<file path="src/rtl/xt_pkg.sv">
`default_nettype none
// +------------------------------------------------------------------+
// | xt_pkg : shared types for the x_t tile fetch path                |
// | Rev 1.0                                                          |
// +------------------------------------------------------------------+
package xt_pkg;

  localparam int XT_ADDR_W    = 6;
  localparam int XT_DATA_W    = 16;
  localparam int XT_TILE_SIZE = 4;
  localparam int XT_DEPTH     = 2;

  typedef enum logic [1:0] {
    IDLE  = 2'd0,
    RUN   = 2'd1,
    DRAIN = 2'd2,
    DONE  = 2'd3
  } xt_state_e;

  typedef logic signed [XT_DATA_W-1:0] xt_elem_t;
  typedef xt_elem_t [XT_TILE_SIZE-1:0] xt_vec_t;

  typedef struct packed {
    xt_vec_t              vec;
    logic [XT_ADDR_W-1:0] idx;
    logic                 last;
  } xt_tile_t;

endpackage
`default_nettype wire

</file>
<file path="src/rtl/xt_fetch_ctrl_if.sv">
`default_nettype none
// +------------------------------------------------------------------+
// | xt_fetch_ctrl_if : ROM read bus plus tile valid/ready stream     |
// | Rev 1.0                                                          |
// +------------------------------------------------------------------+
interface xt_fetch_ctrl_if;
  import xt_pkg::*;

  logic                 xt_en;
  logic [XT_ADDR_W-1:0] xt_addr;
  xt_vec_t              xt_din_vec;
  xt_vec_t              tile_vec;
  logic                 tile_valid;
  logic                 tile_ready;
  logic [XT_ADDR_W-1:0] tile_idx;
  logic                 tile_last;

  modport master (
    output xt_en, xt_addr, tile_vec, tile_valid, tile_idx, tile_last,
    input  xt_din_vec, tile_ready
  );

  modport slave (
    input  xt_en, xt_addr, tile_vec, tile_valid, tile_idx, tile_last,
    output xt_din_vec, tile_ready
  );
endinterface
`default_nettype wire

</file>
<file path="src/rtl/xt_tile_fifo.sv">
`default_nettype none
// +------------------------------------------------------------------+
// | xt_tile_fifo : small synchronous FIFO of tagged tiles with flush |
// | Rev 1.0                                                          |
// +------------------------------------------------------------------+
module xt_tile_fifo
  import xt_pkg::*;
#(
  parameter  int DEPTH = XT_DEPTH,
  localparam int CNT_W = $clog2(DEPTH + 1)
) (
  input  logic             clk,
  input  logic             rst_n,
  input  logic             flush,
  input  logic             push,
  input  xt_tile_t         push_tile,
  input  logic             pop,
  output xt_tile_t         head,
  output logic [CNT_W-1:0] count,
  output logic             empty
);

  localparam int PTR_W = (DEPTH > 1) ? $clog2(DEPTH) : 1;
  localparam logic [CNT_W-1:0] CNT_ONE  = CNT_W'(1);
  localparam logic [CNT_W-1:0] CNT_FULL = CNT_W'(DEPTH);

  xt_tile_t         mem_q [DEPTH];
  xt_tile_t         mem_d [DEPTH];
  logic [PTR_W-1:0] wr_ptr_q, wr_ptr_d;
  logic [PTR_W-1:0] rd_ptr_q, rd_ptr_d;
  logic [CNT_W-1:0] count_q, count_d;
  logic             full;
  logic             pop_ok;

  function automatic logic [PTR_W-1:0] ptr_inc(input logic [PTR_W-1:0] p);
    return (p == PTR_W'(DEPTH - 1)) ? '0 : p + PTR_W'(1);
  endfunction

  assign empty  = (count_q == '0);
  assign full   = (count_q == CNT_FULL);
  assign pop_ok = pop && !empty;
  assign head   = mem_q[rd_ptr_q];
  assign count  = count_q;

  always_comb begin
    mem_d    = mem_q;
    wr_ptr_d = wr_ptr_q;
    rd_ptr_d = rd_ptr_q;
    count_d  = count_q;
    if (flush) begin
      wr_ptr_d = '0;
      rd_ptr_d = '0;
      count_d  = '0;
    end else begin
      if (push) begin
        mem_d[wr_ptr_q] = push_tile;
        wr_ptr_d        = ptr_inc(wr_ptr_q);
      end
      if (pop_ok) begin
        rd_ptr_d = ptr_inc(rd_ptr_q);
      end
      if (push && !pop_ok) begin
        count_d = count_q + CNT_ONE;
      end else if (pop_ok && !push) begin
        count_d = count_q - CNT_ONE;
      end
    end
  end

  always_ff @(posedge clk or negedge rst_n) begin
    if (!rst_n) begin
      for (int i = 0; i < DEPTH; i++) begin
        mem_q[i] <= '0;
      end
      wr_ptr_q <= '0;
      rd_ptr_q <= '0;
      count_q  <= '0;
    end else begin
      mem_q    <= mem_d;
      wr_ptr_q <= wr_ptr_d;
      rd_ptr_q <= rd_ptr_d;
      count_q  <= count_d;
    end
  end

  // The fetch controller's read credit keeps pushes away from a full FIFO.
  a_no_push_on_full : assert property (@(posedge clk) disable iff (!rst_n)
    !(push && full && !flush));

endmodule
`default_nettype wire

</file>
<file path="src/rtl/xt_fetch_ctrl.sv">
`default_nettype none
// +------------------------------------------------------------------+
// | xt_fetch_ctrl : sequences x_t ROM tile reads into a valid/ready  |
// | stream, absorbing the one-cycle ROM read latency. Rev 1.0        |
// +------------------------------------------------------------------+
module xt_fetch_ctrl
  import xt_pkg::*;
#(
  parameter int ADDR_W     = XT_ADDR_W,
  parameter int DATA_W     = XT_DATA_W,
  parameter int TILE_SIZE  = XT_TILE_SIZE,
  parameter int FIFO_DEPTH = XT_DEPTH
) (
  input  logic              clk,
  input  logic              rst_n,
  input  logic              start,
  input  logic              abort,
  input  logic [ADDR_W-1:0] cfg_base_addr,
  input  logic [ADDR_W:0]   cfg_num_tiles,
  output logic              busy,
  output logic              done,
  xt_fetch_ctrl_if.master   bus
);

  localparam int CNT_W = $clog2(FIFO_DEPTH + 1);
  localparam logic [ADDR_W:0]  MAX_TILES = {1'b1, {ADDR_W{1'b0}}};
  localparam logic [ADDR_W:0]  TILE_ONE  = (ADDR_W + 1)'(1);
  localparam logic [CNT_W:0]   CREDITS   = (CNT_W + 1)'(FIFO_DEPTH);

  xt_state_e         state_q, state_d;
  logic              busy_q, busy_d;
  logic              done_q, done_d;
  logic              xt_en_q, xt_en_d;
  logic [ADDR_W-1:0] base_q, base_d;
  logic [ADDR_W:0]   num_q, num_d;
  logic [ADDR_W:0]   issued_cnt_q, issued_cnt_d;
  logic [ADDR_W:0]   accepted_cnt_q, accepted_cnt_d;
  logic              rd_pend_q, rd_pend_d;
  logic [ADDR_W-1:0] rd_idx_q, rd_idx_d;
  logic              rd_last_q, rd_last_d;
  logic [ADDR_W-1:0] last_addr_q, last_addr_d;

  logic [ADDR_W:0]   num_clamped;
  logic [CNT_W-1:0]  fifo_count;
  logic              fifo_empty;
  logic [CNT_W:0]    outstanding;
  logic              pop;
  logic              push;
  logic              issue;
  logic [ADDR_W-1:0] issue_addr;
  logic [TILE_SIZE*DATA_W-1:0] din_flat;
  xt_tile_t          push_tile;
  xt_tile_t          head;

  xt_tile_fifo #(
    .DEPTH (FIFO_DEPTH)
  ) u_fifo (
    .clk       (clk),
    .rst_n     (rst_n),
    .flush     (abort),
    .push      (push),
    .push_tile (push_tile),
    .pop       (pop),
    .head      (head),
    .count     (fifo_count),
    .empty     (fifo_empty)
  );

  // Credit counts tiles queued plus the read in flight, less the tile leaving
  // this cycle, so a depth-2 buffer still sustains one tile per cycle.
  always_comb begin
    num_clamped = (cfg_num_tiles > MAX_TILES) ? MAX_TILES : cfg_num_tiles;
    pop         = !fifo_empty && bus.tile_ready;
    outstanding = {1'b0, fifo_count} + (CNT_W + 1)'(rd_pend_q) - (CNT_W + 1)'(pop);
    issue       = (state_q == RUN) && (outstanding < CREDITS) && !abort;
    issue_addr  = base_q + issued_cnt_q[ADDR_W-1:0];
    push        = rd_pend_q && !abort;
    din_flat    = bus.xt_din_vec;
    push_tile   = '{vec: xt_vec_t'(din_flat), idx: rd_idx_q, last: rd_last_q};
  end

  always_comb begin
    state_d        = state_q;
    busy_d         = busy_q;
    done_d         = 1'b0;
    xt_en_d        = xt_en_q;
    base_d         = base_q;
    num_d          = num_q;
    issued_cnt_d   = issued_cnt_q;
    accepted_cnt_d = accepted_cnt_q;
    rd_pend_d      = issue;
    rd_idx_d       = rd_idx_q;
    rd_last_d      = rd_last_q;
    last_addr_d    = last_addr_q;

    if (issue) begin
      issued_cnt_d = issued_cnt_q + TILE_ONE;
      rd_idx_d     = issued_cnt_q[ADDR_W-1:0];
      rd_last_d    = (issued_cnt_q + TILE_ONE == num_q);
      last_addr_d  = issue_addr;
    end
    if (pop) begin
      accepted_cnt_d = accepted_cnt_q + TILE_ONE;
    end

    case (state_q)
      IDLE: begin
        if (start) begin
          base_d         = cfg_base_addr;
          num_d          = num_clamped;
          issued_cnt_d   = '0;
          accepted_cnt_d = '0;
          busy_d         = 1'b1;
          if (num_clamped == '0) begin
            state_d = DONE;
            done_d  = 1'b1;
          end else begin
            state_d = RUN;
            xt_en_d = 1'b1;
          end
        end
      end
      RUN: begin
        if (issue && (issued_cnt_q + TILE_ONE == num_q)) begin
          state_d = DRAIN;
        end
      end
      DRAIN: begin
        if (pop && (accepted_cnt_q + TILE_ONE == num_q)) begin
          state_d = DONE;
          done_d  = 1'b1;
          xt_en_d = 1'b0;
        end
      end
      DONE: begin
        state_d = IDLE;
        busy_d  = 1'b0;
      end
      default: begin
        state_d = IDLE;
        busy_d  = 1'b0;
        xt_en_d = 1'b0;
      end
    endcase

    if (abort) begin
      state_d   = IDLE;
      busy_d    = 1'b0;
      done_d    = 1'b0;
      xt_en_d   = 1'b0;
      rd_pend_d = 1'b0;
    end
  end

  always_ff @(posedge clk or negedge rst_n) begin
    if (!rst_n) begin
      state_q        <= IDLE;
      busy_q         <= 1'b0;
      done_q         <= 1'b0;
      xt_en_q        <= 1'b0;
      base_q         <= '0;
      num_q          <= '0;
      issued_cnt_q   <= '0;
      accepted_cnt_q <= '0;
      rd_pend_q      <= 1'b0;
      rd_idx_q       <= '0;
      rd_last_q      <= 1'b0;
      last_addr_q    <= '0;
    end else begin
      state_q        <= state_d;
      busy_q         <= busy_d;
      done_q         <= done_d;
      xt_en_q        <= xt_en_d;
      base_q         <= base_d;
      num_q          <= num_d;
      issued_cnt_q   <= issued_cnt_d;
      accepted_cnt_q <= accepted_cnt_d;
      rd_pend_q      <= rd_pend_d;
      rd_idx_q       <= rd_idx_d;
      rd_last_q      <= rd_last_d;
      last_addr_q    <= last_addr_d;
    end
  end

  assign busy           = busy_q;
  assign done           = done_q;
  assign bus.xt_en      = xt_en_q;
  // Between issues the address holds; the ROM simply re-reads it.
  assign bus.xt_addr    = issue ? issue_addr : last_addr_q;
  assign bus.tile_valid = !fifo_empty;
  assign bus.tile_vec   = fifo_empty ? '0 : head.vec;
  assign bus.tile_idx   = fifo_empty ? '0 : head.idx;
  assign bus.tile_last  = !fifo_empty && head.last;

endmodule
`default_nettype wire

</file>
<file path="src/flat_wrapper.sv">
// flat-port wrapper written by rule: the top's interface ports become plain ports
module xt_fetch_ctrl_flat import xt_pkg::*;
#(
  parameter int ADDR_W     = XT_ADDR_W,
  parameter int DATA_W     = XT_DATA_W,
  parameter int TILE_SIZE  = XT_TILE_SIZE,
  parameter int FIFO_DEPTH = XT_DEPTH
)
  (clk, rst_n, start, abort, cfg_base_addr, cfg_num_tiles, busy, done, bus_xt_en, bus_xt_addr, bus_tile_vec, bus_tile_valid, bus_tile_idx, bus_tile_last, bus_xt_din_vec, bus_tile_ready);
  xt_fetch_ctrl_if bus_i ();
  input  logic clk;
  input  logic rst_n;
  input  logic start;
  input  logic abort;
  input  logic [ADDR_W-1:0] cfg_base_addr;
  input  logic [ADDR_W:0] cfg_num_tiles;
  output logic busy;
  output logic done;
  output wire logic [$bits(bus_i.xt_en)-1:0] bus_xt_en;
  output wire logic [$bits(bus_i.xt_addr)-1:0] bus_xt_addr;
  output wire logic [$bits(bus_i.tile_vec)-1:0] bus_tile_vec;
  output wire logic [$bits(bus_i.tile_valid)-1:0] bus_tile_valid;
  output wire logic [$bits(bus_i.tile_idx)-1:0] bus_tile_idx;
  output wire logic [$bits(bus_i.tile_last)-1:0] bus_tile_last;
  input wire logic [$bits(bus_i.xt_din_vec)-1:0] bus_xt_din_vec;
  input wire logic [$bits(bus_i.tile_ready)-1:0] bus_tile_ready;
  assign bus_xt_en = bus_i.xt_en;
  assign bus_xt_addr = bus_i.xt_addr;
  assign bus_tile_vec = bus_i.tile_vec;
  assign bus_tile_valid = bus_i.tile_valid;
  assign bus_tile_idx = bus_i.tile_idx;
  assign bus_tile_last = bus_i.tile_last;
  assign bus_i.xt_din_vec = bus_xt_din_vec;
  assign bus_i.tile_ready = bus_tile_ready;
  xt_fetch_ctrl #(.ADDR_W(ADDR_W), .DATA_W(DATA_W), .TILE_SIZE(TILE_SIZE), .FIFO_DEPTH(FIFO_DEPTH)) u_core (.clk(clk), .rst_n(rst_n), .start(start), .abort(abort), .cfg_base_addr(cfg_base_addr), .cfg_num_tiles(cfg_num_tiles), .busy(busy), .done(done), .bus(bus_i));
endmodule
</file>
<file path="config.mk">
export PLATFORM = asap7
export DESIGN_NAME = xt_fetch_ctrl_flat
export DESIGN_NICKNAME = d
export VERILOG_FILES = /design/src/rtl/xt_pkg.sv /design/src/rtl/xt_fetch_ctrl_if.sv /design/src/rtl/xt_tile_fifo.sv /design/src/rtl/xt_fetch_ctrl.sv /design/src/flat_wrapper.sv
export SDC_FILE = /design/constraint.sdc
export NUM_CORES = 1
export LEC_CHECK = 0
export ABC_AREA = 1
export BUFFER_PORTS_ARGS = -buffer_cell BUFx2_ASAP7_75t_R
export CORE_MARGIN = 1
export CORE_UTILIZATION = 33
export CORNER = BC
export DETAILED_ROUTE_END_ITERATION = 16
export PLACE_DENSITY = 0.51
export SYNTH_ARGS = -nofsm -noshare
export SYNTH_HDL_FRONTEND = slang
export SYNTH_SLANG_ARGS = --single-unit
</file>
<file path="constraint.sdc">
# times in ps, capacitances in fF
create_clock -name clk -period 260 [get_ports clk]
set_input_delay 26 -clock clk [delete_from_list [all_inputs] [get_ports clk]]
set_output_delay 26 -clock clk [all_outputs]
set_load 2 [all_outputs]
</file>
* After elaboration in Yosys (flattened, before gate mapping)
Cells that the tools add are included.
W data, S select, Z words.
** Storage, ports and cells
- Memory bits (writable) :: 0
- Memory bits (read-only) :: 0
- Latch bits :: 0
- Memories :: 0
- Bits in registers :: 192
** Operators by class
- Order comparisons :: 5
- Bitwise logic cells :: 3
- Mux-type cells :: 45
- Add/sub/neg operators :: 9
- Reduce and logical (&&, ||, !) cells :: 28
- $mul :: 0
- Shifts and indexed selects :: 0
- Equal/unequal tests :: 9
- Divide/modulo/power cells :: 0
** Operators by type and width (count)
- $mux W71 :: 4
- $bwmux W142 :: 1
- $demux W71 S1 :: 1
- $mux W64 :: 1
- $mux W7 :: 7
- $mux W1 :: 17
- $mux W2 :: 8
- $add A7 B1 Y7 const B :: 2
- $eq A7 B7 Y1 :: 2
- $mux W6 :: 2
- $logic_and A1 B1 Y1 :: 11
- $ne A3 B3 Y1 const B :: 3
- $reduce_bool A3 Y1 :: 3
- $pmux W2 S4 :: 1
- $gt A7 B7 Y1 const B :: 1
- $logic_not A7 Y1 :: 1
- $add A6 B6 Y6 :: 1
- $pmux W1 S2 :: 3
- $reduce_and A2 Y1 :: 3
- $eq A2 B2 Y1 const B :: 2
- $ge A2 B2 Y1 const B :: 2
- $logic_not A1 Y1 :: 4
- $logic_not A2 Y1 :: 2
- $not A1 Y2 :: 2
- 13 further kinds :: 15

* Longest topological paths before layout
Gate-level depths: netlist of run 1.
- Depth after elaboration :: 11
- Mapped depth :: 12
- Gate-level depth less buffers :: 12

* By module
From an unflattened synthesis of run 1, not the netlist that was laid out.
** Unflattened totals
- Cell total of the unflattened synthesis :: 1126
- Area, all modules :: 158.412 µm²
** Modules (own cells, without submodules)
- xt_tile_fifo :: instances 1, cells each 721, area an instance 106.303 µm²
- xt_fetch_ctrl :: instances 1, cells each 405, area an instance 52.109 µm²

* Worst setup path after synthesis of run 1
Ideal clock, no wire load.
- Path type :: register to output
- From :: register u_core.issued_cnt_q[0]
- To :: output port bus_xt_addr[5]
- Slack :: 21.6 ps
- Stages on the path, launching flop included :: 11
- Arrival time :: 212.4 ps
- Cells stage by stage :: DFFASRHQNx1 -> BUFx3 -> NOR2x1 -> FAx1 -> INVx1 -> FAx1 -> INVx1 -> FAx1 -> FAx1 -> XOR2x2 -> AO21x1
** On the way
- Word-level cells in the longest chain between the ends :: 2
** RTL lines
- start: declaration :: line xt_fetch_ctrl.sv:36 : logic [ADDR_W:0] issued_cnt_q, issued_cnt_d;
- start signal: assignment :: line xt_fetch_ctrl.sv:176 : issued_cnt_q <= issued_cnt_d;
- $add A6 B6 Y6 :: line xt_fetch_ctrl.sv:76 : issue_addr = base_q + issued_cnt_q[ADDR_W-1:0];
- $mux W6 :: line xt_fetch_ctrl.sv:189 : assign bus.xt_addr = issue ? issue_addr : last_addr_q;
- end: declaration :: line flat_wrapper.sv:20 : output wire logic [$bits(bus_i.xt_addr)-1:0] bus_xt_addr;
Every way passes these cells.

* Worst setup path in the final report of run 1
- From :: register u_core.base_q[0]
- To :: output port bus_xt_addr[5]
** On the way
- Word-level cells in the longest chain between the ends :: 2
** RTL lines
- start: declaration :: line xt_fetch_ctrl.sv:34 : logic [ADDR_W-1:0] base_q, base_d;
- start signal: assignment :: line xt_fetch_ctrl.sv:174 : base_q <= base_d;
- $add A6 B6 Y6 :: line xt_fetch_ctrl.sv:76
- $mux W6 :: line xt_fetch_ctrl.sv:189
Every way passes these cells.

==> results of run 1 <==
-- layer usage --
metal	GRT usage	vias to the layer above
M3	0.169	533
M7	0	-
M1	-	4424
M6	0	0
M5	0.0222	0
M2	0.195	6747
M4	0.0246	114
-- critical path: stages, from the launching register on --
cell	delay, ps
DFFASRHQNx1_ASAP7_75t_R	44
NOR2x1_ASAP7_75t_R	14
FAx1_ASAP7_75t_R	17
INVx1_ASAP7_75t_R	12
FAx1_ASAP7_75t_R	17
INVx1_ASAP7_75t_R	12
FAx1_ASAP7_75t_R	24
FAx1_ASAP7_75t_R	19
XOR2x2_ASAP7_75t_R	28
AO21x1_ASAP7_75t_R	16
BUFx3_ASAP7_75t_R	15
-- layout by cell type, fill, tap and decap left out, drive strengths merged --
| cell | n |
|---|---|
| OR4 | 4 |
| NAND2 | 152 |
| XNOR2 | 1 |
| XOR2 | 18 |
| AO31 | 1 |
| NOR2 | 55 |
| OR2 | 1 |
| OA21 | 101 |
| TIEHI | 192 |
| AO22 | 6 |
| AND3 | 78 |
| NAND3 | 8 |
| OA211 | 62 |
| OAI22 | 1 |
| INV | 137 |
| DFFASRHQN | 192 |
| NOR3 | 3 |
| AND2 | 6 |
| OAI21 | 17 |
| AND4 | 1 |
| OA31 | 1 |
| CKINVDC | 1 |
| FA | 4 |
| AOI211 | 2 |
| AOI21 | 18 |
| BUF | 488 |
| AO21 | 108 |
-- area by class of cell --
cell class | count | area, um^2
Fill cell | 2334 | 242
Sequential cell | 192 | 72.8
Multi-Input combinational cell | 648 | 65.9
Timing Repair Buffer | 462 | 40.6
Tie cell | 192 | 8.40
Clock buffer | 26 | 6.81
Inverter | 132 | 5.99
Tap cell | 156 | 4.55
Clock inverter | 6 | 0.700
-- where the power goes --
group          total, mW  internal [mW]  switching [mW]
logic               3.16           1.74            1.42
registers           2.25           1.88           0.372
clock network       1.23          0.754           0.471
-- logic make-up after synthesis --
logic type / after synthesis
AND/OR/NAND/NOR: 308
other: 1
AO/OA/AOI/OAI: 317
adder cells (fa/ha/maj): 4
XOR/XNOR: 19
flip-flops: 192
buffers and inverters: 204
-- flip-flops by register name, indices dropped and copies added (netlist names) --
signal / flops
u_core.u_fifo.count: 2
u_core.base_q: 6
u_core.u_fifo.wr_ptr_q: 1
u_core.state_q: 2
u_core.done: 1
u_core.rd_last_q: 1
u_core.accepted_cnt_q: 7
u_core.last_addr_q: 6
u_core.num_q: 7
u_core.busy: 1
u_core.rd_pend_q: 1
u_core.u_fifo.rd_ptr_q: 1
u_core.bus.xt_en: 1
u_core.rd_idx_q: 6
u_core.u_fifo.mem_q: 142
u_core.issued_cnt_q: 7
-- path summary, 6_finish.rpt --
kind,from,end,slack (ps),cells after the start
max in group asynchronous,rst_n,u_core.u_fifo.mem_q[51]$_DFFE_PN0P_,189,4
setup reg to reg,u_core.accepted_cnt_q[1]$_DFF_PN0_,u_core.bus.xt_en$_DFFE_PN0P_,8,8
min in group asynchronous,rst_n,u_core.u_fifo.mem_q[61]$_DFFE_PN0P_,6,4
setup / recovery,u_core.base_q[0]$_DFFE_PN0P_,bus_xt_addr[5],-50,10
hold reg to reg,u_core.last_addr_q[1]$_DFF_PN0_,u_core.last_addr_q[1]$_DFF_PN0_,38,1
hold / removal,bus_xt_din_vec[43],u_core.u_fifo.mem_q[121]$_DFFE_PN0P_,5,4
-- repair_timing --
action                     in CTS  in global routing
resized for setup              18                141
gates cloned                    0                 15
hold buffers                  202                 20
setup buffers                  10                 14
setup endpoints to repair      77                 72
pin swaps                       4                 53
hold endpoints to repair      179                 20
==> impl_metrics.ini, run 1 <==
[clocking]
htree_levels = 4
worst_skew_late_latency_ps = 67
root_buffer = BUFx8_ASAP7_75t_R
cts_tree = done
cts.sinks = 192
path_clk_slew_ps = 11
cts_inserted_buffers = 17
max-clock-path-buffers = 2

[worst_setup_path]
worstPathMaxFanout = 2
worst_ep_arrival_ps = 284
worstSetupPathType = flop to output pin
timing.critical_path.from_type = flop
endpoint_kind = output pin
crit_required_ps = 234

[pwr]
power_density_nw_per_um2 = 32300
post-layout-total-power_mw = 6.64
ir_drop_mv = 13.3
total_leakage_power_nw = 115

[final_layout]
area.growth.synth_to_final_pct = 37.2
final_nets = 1731
fin_util = 0.459
antenna_cells_inserted = 0
drive_above_1_share = 0.427
postLayoutCellArea_um2 = 206
finalNonFillerCells = 1814

[timing]
setup_repair_after_global_routing_missed_its_margin = yes
holdWs_ps = 5.10
timing.setup.tns_ps = -365
slew_headroom = 0.579
worst-slew-pin-transition_ps = 135
fin_worst_skew_ps = 10.6
drv_slew = 0
fin_crit_sh = 1.19
final-hold-violation-count = 0
worst_slack_ps = -50.3
setup_viol = 50
max_freq_mhz = 3220
fin_crit_ps = 310

[floorplanning]
die_h_um = 23.3
design.core.area_um2 = 448
fp.dieW_um = 23.3
rows = 78
die-area_um2 = 544
io_pins = 163
starting_density_of_the_core = 0.335

[logic_synthesis]
synthMostInstantiatedCell = DFFASRHQNx1_ASAP7_75t_R
synth-async-reset-ratio = 1.00
ys_seq_area_frac = 0.485
synth-simple-area-share = 0.193
yosys_register_bits = 192
leading_post_synthesis_cells_by_instance_count = DFFASRHQNx1_ASAP7_75t_R, NAND2x1_ASAP7_75t_R, INVx1_ASAP7_75t_R
synth_xor_area_frac = 0.0204
dominantRegCellSynth = DFFASRHQNx1_ASAP7_75t_R
synth.cell_area_um2 = 150
synth.area.top_cells = DFFASRHQNx1_ASAP7_75t_R, NAND2x1_ASAP7_75t_R, OA21x2_ASAP7_75t_R
synthCells = 1045
post_synth_fa_ha_maj_area_fraction = 0.00544
area_fraction_in_compound_gates_after_synthesis = 0.219
yosys.area.top_type_share = 0.485
yosys.cell_types.count = 37
largest_family_of_logic_cells_by_synthesized_area = compound AO/OA/AOI/OAI gates
synth.avg_cell_area_um2 = 0.144
synth.largest_area_cell = DFFASRHQNx1_ASAP7_75t_R
ys_warn_count = 1

[routing]
drt_pre_antenna_iters = 3
top_layer_used = M5
route.detailed.wl_per_inst_um = 2.14
detail_route.iter0.violations = 250
detail-route-antenna-nets = 0
route.m4.wl_um = 257
wl_m2_um = 1580
drt-vias-per-instance = 6.51
postRouteWirelength_um = 3890
drt_drc_violations_left = 0
vias = 11818
wl_m3_um = 1950

[placed_design]
detailed_place.area_um2 = 173
dp_hpwl_um = 2350
dpl_worst_slack_ps = 15.4
port-buffer-count = 162
numPlacedInstances = 1521
gp_routability_congestion = 0.558

[worst_hold_path]
min-delay-path-class = input pin to flop

[global_route]
global_route_total_overflow = 0
grt_start_max_net_pins = 74
first_pass_grt_wire_length_um = 5660
track_usage = 0.0838
grt_pass1_vias = 10728

[run_status]
failed_checks = setup timing
status = finished, violations left

[run]
cap_violations = 0
Note: power is estimated with default switching activity, not from simulation.
==> inputs of run 2 (changes only) <==
Settings changed: BUFFER_PORTS_ARGS -buffer_cell BUFx2_ASAP7_75t_R to unset, DONT_BUFFER_PORTS set to 1, PLACE_DENSITY 0.51 to 0.47.
==> run 2 against run 1 <==
Net effect: the run still ends with setup timing unresolved; clock-buffer cell count down 6; sequential cell count unchanged; critical path type unchanged; power down 6.7%; sequential power barely moved; design area is 5.3% lower; highest routed layer unchanged; sequential share of layout area grew 2.0 points; register-to-register slack better by 4 ps; clock power barely moved; die area unchanged; wire length down 6.5%.
==> impl_metrics.ini, run 2 (synthesis results as in run 1) <==
[routing]
detail-route-antenna-nets = 0
drt_pre_antenna_iters = 4
drt_drc_violations_left = 0
vias = 11078
detail_route.iter0.violations = 235
wl_m3_um = 1820
postRouteWirelength_um = 3640
route.m4.wl_um = 278
wl_m2_um = 1440
drt-vias-per-instance = 6.44
route.detailed.wl_per_inst_um = 2.11

[placed_design]
gp_routability_congestion = 0.533
port-buffer-count = 0
dp_hpwl_um = 2200
detailed_place.area_um2 = 161

[clocking]
cts.sinks = 192
cts_inserted_buffers = 17
max-clock-path-buffers = 2
htree_levels = 4
path_clk_slew_ps = 13
cts_tree = done
root_buffer = BUFx8_ASAP7_75t_R
worst_skew_late_latency_ps = 62

[timing]
setup_repair_after_global_routing_missed_its_margin = yes
fin_crit_sh = 1.12
fin_crit_ps = 292
worst_slack_ps = -32.0
setup_viol = 6
max_freq_mhz = 3430
slew_headroom = 0.382
worst-slew-pin-transition_ps = 198
holdWs_ps = 2.22
fin_worst_skew_ps = 4.70
final-hold-violation-count = 0
drv_slew = 0

[worst_setup_path]
worstSetupPathType = flop to output pin
r2r_cell_count = 8
worst-r2r-setup-slack_ps = 11
critical_path.cell_chain = NOR2x1, FAx1, INVx1, FAx1, INVx1, FAx1, FAx1, XOR2x2, AO21x2
crit_required_ps = 234
critical-path-top-delay-family = adder cells
worst_ep_arrival_ps = 266
critical_path.most_common_cell = FAx1_ASAP7_75t_R
endpoint_kind = output pin
timing.critical_path.from_type = flop
cp.buffers_inverters = 2
crit_path_max_incr_delay_ps = 44
worstPathMaxFanout = 2
timing.rr.end = u_core.done$_DFF_PN0_
critical_path.reg2reg.startpoint = u_core.accepted_cnt_q[2]$_DFF_PN0_
critPathSlowestCell = DFFASRHQNx1_ASAP7_75t_R

[pwr]
pwr-share-clk = 0.196
total_leakage_power_nw = 105
ir_drop_mv = 11.5
power.internal_mw = 3.99
power_density_nw_per_um2 = 31800
seq_power_share = 0.362
p_sw_frac = 0.355
switching_power_mw = 2.20
share_comb_of_total_power = 0.443

[final_layout]
nFillCells = 2359
largest-register = u_core.u_fifo.mem_q
area.growth.synth_to_final_pct = 29.9
most_common_cell_after_layout_fill_and_taps_aside = BUFx2_ASAP7_75t_R
drive_above_1_share = 0.395
antenna_cells_inserted = 0
largest_register_ffs = 142
final_cell_mix = BUFx2_ASAP7_75t_R, DFFASRHQNx1_ASAP7_75t_R, TIEHIx1_ASAP7_75t_R, NAND2x1_ASAP7_75t_R, INVx1_ASAP7_75t_R
final_nets = 1637
postLayoutCellArea_um2 = 195

[global_route]
grt_start_max_net_pins = 193
track_usage = 0.0821
first_pass_grt_wire_length_um = 5530
grt_pass1_vias = 10288
global_route_total_overflow = 0

[floorplanning]
io_pins = 163
design.core.area_um2 = 448
rows = 78
die-area_um2 = 544
starting_density_of_the_core = 0.335
fp.dieW_um = 23.3
die_h_um = 23.3

[run_status]
status = finished, violations left
failed_checks = setup timing

[worst_hold_path]
min-delay-path-class = input pin to asynchronous set/reset pin

[run]
cap_violations = 0
## run 2: changes by cell type in the layout (fill, tap and decap cells not counted), moves of 2 or more
cell                      delta
BUFx6f_ASAP7_75t_R          -18
AO21x2_ASAP7_75t_R           +3
INVx5_ASAP7_75t_R            +3
BUFx3_ASAP7_75t_R           -79
BUFx12f_ASAP7_75t_R         -15
AO21x1_ASAP7_75t_R           -3
BUFx2_ASAP7_75t_R           +13
CKINVDCx5p33_ASAP7_75t_R     +2
## run 2: how the worst max path moves through the flow
stage / cells after the start / from / end / slack, ps
after floorplan: 10 / u_core.issued_cnt_q[0]$_DFF_PN0_ / bus_xt_addr[5] / 22
after global placement: 8 / u_core.accepted_cnt_q[1]$_DFF_PN0_ / u_core.bus.xt_en$_DFFE_PN0P_ / 20
after detailed placement: 8 / u_core.accepted_cnt_q[1]$_DFF_PN0_ / u_core.bus.xt_en$_DFFE_PN0P_ / 18
after CTS: 9 / u_core.base_q[1]$_DFFE_PN0P_ / bus_xt_addr[5] / -40
after global routing: 9 / u_core.base_q[0]$_DFFE_PN0P_ / bus_xt_addr[5] / -46
final: 9 / u_core.base_q[0]$_DFFE_PN0P_ / bus_xt_addr[5] / -32
## run 2: layout make-up
class,count,area (um^2),share of cell area
inverter,132,5.98,0.0307
timing repair buffer,368,29.2,0.150
multi-input combinational,648,65.9,0.338
sequential,192,72.8,0.373
clock buffer,20,6.01,0.0308
tie,192,8.40,0.0431
tap,156,4.55,0.0233
clock inverter,12,1.98,0.0102
## run 2: power by group through the flow
stage	Clock [mW]	Sequential [mW]	Combinational (mW)
final	1.21	2.24	2.74
after global routing	1.27	2.27	2.88
after CTS	1.24	2.26	2.69
after detailed placement	0	2.28	2.32
after global placement	0	2.28	2.32
after floorplan	0	2.23	2.12
## run 2: worst reg2reg max path: stages (launching register included)
cell                     delay [ps]
DFFASRHQNx1_ASAP7_75t_R          61
NOR3x2_ASAP7_75t_R               30
NAND3x2_ASAP7_75t_R              23
NOR2x2_ASAP7_75t_R               15
XOR2x2_ASAP7_75t_R               31
XOR2x2_ASAP7_75t_R               27
AND3x1_ASAP7_75t_R               18
OA21x2_ASAP7_75t_R               16
BUFx2_ASAP7_75t_R                12
## run 2: metal layers
metal	GRT usage	up-vias	share of wire
M4	0.0323	114	0.076
M5	0.0211	0	0.027
M1	-	4237	-
M2	0.180	6291	0.40
M3	0.169	436	0.50
M6	0	0	0
M7	0	-	0
## run 2: through the flow
step	cells	util	TNS (ps)	setup WS (ps)	total power, mW
2_1_floorplan	1236	-	0	21.6	4.35
3_3_place_gp	1349	0.359	0	19.6	4.60
3_5_place_dp	1349	0.359	0	17.7	4.60
4_1_cts	1668	0.425	-173	-39.8	6.19
5_1_grt	1720	0.435	-214	-46.2	6.42
6_report	1720	0.435	-129	-32.0	6.19
## run 2: timing repair
action / in CTS / in global routing
setup buffers: 7 / 4
pin swaps: 8 / 6
endpoints found under the hold margin: 347 / 72
setup endpoints to repair: 77 / 45
hold buffers: 279 / 46
cloned: 1 / 0
==> inputs of run 3 (changes only) <==
Settings changed: PLACE_DENSITY 0.47 to 0.57.
==> run 3 against run 2 <==
Net effect: the flow finishes with violations (hold timing, slew limit, setup timing); clock-buffer cell count increased by 1; clock power about the same; global-route usage decreased by 0.20 points; sequential cell count unchanged; critical path depth unchanged; non-clock buffer count increased by 22; wire length decreased by 0.88%; design area increased by 1.3%; cell count increased by 1.4%; maximum frequency decreased by 2.6%; combinational power about the same; register-to-register slack about the same; critical path type unchanged; largest cell class unchanged; largest power group unchanged.
==> impl_metrics.ini, run 3 (synthesis results as in run 1) <==
[final_layout]
area.sequential_um2 = 72.8
final_nets = 1661
fin_util = 0.441
area.growth.synth_to_final_pct = 31.6
drive_above_1_share = 0.404
antenna_cells_inserted = 0
nFillCells = 2154
most_common_cell_after_layout_fill_and_taps_aside = BUFx2_ASAP7_75t_R
largest-register = u_core.u_fifo.mem_q
largest_register_ffs = 142
final_cell_mix = BUFx2_ASAP7_75t_R, DFFASRHQNx1_ASAP7_75t_R, TIEHIx1_ASAP7_75t_R, NAND2x1_ASAP7_75t_R, INVx1_ASAP7_75t_R
multi_input_area_um2 = 66.1
postLayoutCellArea_um2 = 197

[worst_setup_path]
critical_path.reg2reg.startpoint = u_core.accepted_cnt_q[2]$_DFF_PN0_
endpoint_kind = output pin
crit_path_max_incr_delay_ps = 46
crit_required_ps = 234
timing.critical_path.from_type = flop
worstSetupPathType = flop to output pin
critPathSlowestCell = DFFASRHQNx1_ASAP7_75t_R
cp.buffers_inverters = 2
r2r_cell_count = 8
worstPathMaxFanout = 2
critical_path.most_common_cell = FAx1_ASAP7_75t_R
critical_path.cell_chain = NOR2x1, FAx1, INVx1, FAx1, INVx1, FAx1, FAx1, XOR2x2, AO21x2
worst-r2r-setup-slack_ps = 12
worst_ep_arrival_ps = 274
timing.rr.end = u_core.done$_DFF_PN0_
critical-path-top-delay-family = adder cells

[timing]
final-hold-violation-count = 4
fin_crit_sh = 1.15
holdWs_ps = -8.30
slew_headroom = -0.387
drv_slew = 75
fin_crit_ps = 300
worst-slew-pin-transition_ps = 444
max_freq_mhz = 3340
fin_worst_skew_ps = 5.13
worst_slack_ps = -39.6
setup_repair_after_global_routing_missed_its_margin = yes
setup_viol = 6

[pwr]
total_leakage_power_nw = 106
power.internal_mw = 4.04
pwr-share-clk = 0.199
switching_power_mw = 2.23
seq_power_share = 0.360
share_comb_of_total_power = 0.442
p_sw_frac = 0.356
ir_drop_mv = 10.8
power_density_nw_per_um2 = 31700

[routing]
detail_route.iter0.violations = 286
route.detailed.wl_per_inst_um = 2.07
drt-vias-per-instance = 6.55
vias = 11420
postRouteWirelength_um = 3600
drt_drc_violations_left = 0
detail-route-antenna-nets = 0
drt_pre_antenna_iters = 4

[worst_hold_path]
min-delay-path-class = input pin to asynchronous set/reset pin

[clocking]
worst_skew_late_latency_ps = 63
cts_inserted_buffers = 17
cts.sinks = 192
htree_levels = 4
cts_tree = done
max-clock-path-buffers = 2
root_buffer = BUFx8_ASAP7_75t_R
path_clk_slew_ps = 13

[global_route]
grt_start_max_net_pins = 193
track_usage = 0.0801
grt_pass1_vias = 10375
global_route_total_overflow = 0
first_pass_grt_wire_length_um = 5440

[placed_design]
port-buffer-count = 0
gp_routability_congestion = 0.533
dp_hpwl_um = 2140
detailed_place.area_um2 = 161

[floorplanning]
fp.dieW_um = 23.3
die_h_um = 23.3
io_pins = 163
design.core.area_um2 = 448
rows = 78
starting_density_of_the_core = 0.335
die-area_um2 = 544

[run_status]
status = finished, violations left
failed_checks = hold timing, slew limit, setup timing

[run]
cap_violations = 0
## run 3: changes by cell type in the layout (fill, tap and decap cells not counted), sizes merged
cell     before  now
BUF         388  411
CKINVDC       4    8
INV         140  136
NOR2         55   56
## run 3: worst register-to-register path, stage delays in order (launching register included)
cell and delay [ps]:
DFFASRHQNx1_ASAP7_75t_R 60, NOR3x2_ASAP7_75t_R 29, NAND3x2_ASAP7_75t_R 24, NOR2x2_ASAP7_75t_R 15, XOR2x2_ASAP7_75t_R 31, XOR2x2_ASAP7_75t_R 27, AND3x1_ASAP7_75t_R 18, OA21x2_ASAP7_75t_R 16
BUFx2_ASAP7_75t_R 12
## run 3: per-layer routing
| metal | share of wire | vias to the layer above | track usage | wire length (um) |
|---|---|---|---|---|
| M7 | 0 | - | 0 | 0 |
| M6 | 0 | 0 | 0 | 0 |
| M5 | 0.030 | 0 | 0.0228 | 107 |
| M4 | 0.097 | 108 | 0.0306 | 351 |
| M3 | 0.50 | 608 | 0.164 | 1800 |
| M2 | 0.37 | 6418 | 0.175 | 1340 |
| M1 | - | 4286 | - | - |
## run 3: how the worst max path moves through the flow
| stage | from | slack (ps) | cells past startpoint | to |
|---|---|---|---|---|
| CTS | u_core.base_q[0]$_DFFE_PN0P_ | -50 | 9 | bus_xt_addr[5] |
| global route | u_core.issued_cnt_q[0]$_DFF_PN0_ | -51 | 9 | bus_xt_addr[5] |
| detailed placement | u_core.accepted_cnt_q[1]$_DFF_PN0_ | 19 | 8 | u_core.bus.xt_en$_DFFE_PN0P_ |
| finish | u_core.issued_cnt_q[0]$_DFF_PN0_ | -40 | 9 | bus_xt_addr[5] |
| global placement | u_core.accepted_cnt_q[1]$_DFF_PN0_ | 21 | 8 | u_core.bus.xt_en$_DFFE_PN0P_ |
| floorplan | u_core.issued_cnt_q[0]$_DFF_PN0_ | 22 | 10 | bus_xt_addr[5] |
## run 3: what timing repair did
item | CTS | global route
endpoints found under the hold margin | 346 | 61
cloned | 1 | 3
hold buffers | 279 | 63
pin swaps | 12 | 9
setup buffers | 11 | 6
setup endpoints to repair | 77 | 43
## run 3: power by group through the flow
stage | Sequential [mW] | Clock [mW] | Combinational (mW)
after CTS | 2.26 | 1.27 | 2.69
after floorplan | 2.23 | 0 | 2.12
after global placement | 2.28 | 0 | 2.29
final | 2.25 | 1.24 | 2.77
after global routing | 2.28 | 1.30 | 2.90
after detailed placement | 2.28 | 0 | 2.30
## run 3: metrics by stage
step	power [mW]	TNS [ps]	worst slack [ps]	hold slack [ps]	std cells
after floorplan	4.35	0	21.6	9.10	1236
after global placement	4.57	0	20.9	17.1	1349
after detailed placement	4.58	0	18.6	17.0	1349
after CTS	6.21	-181	-49.9	-21.2	1672
after global routing	6.48	-210	-50.8	0.132	1744
final	6.26	-140	-39.6	-8.30	1744
## run 3: layout make-up
| type | instances | area share |
|---|---|---|
| clock buffer | 21 | 0.0313 |
| clock inverter | 11 | 0.0145 |
| inverter | 132 | 0.0305 |
| multi-input combinational | 649 | 0.335 |
| sequential | 192 | 0.369 |
| tap | 156 | 0.0230 |
| tie | 192 | 0.0425 |
| timing repair buffer | 390 | 0.155 |
| timing repair inverter | 1 | 0.000443 |
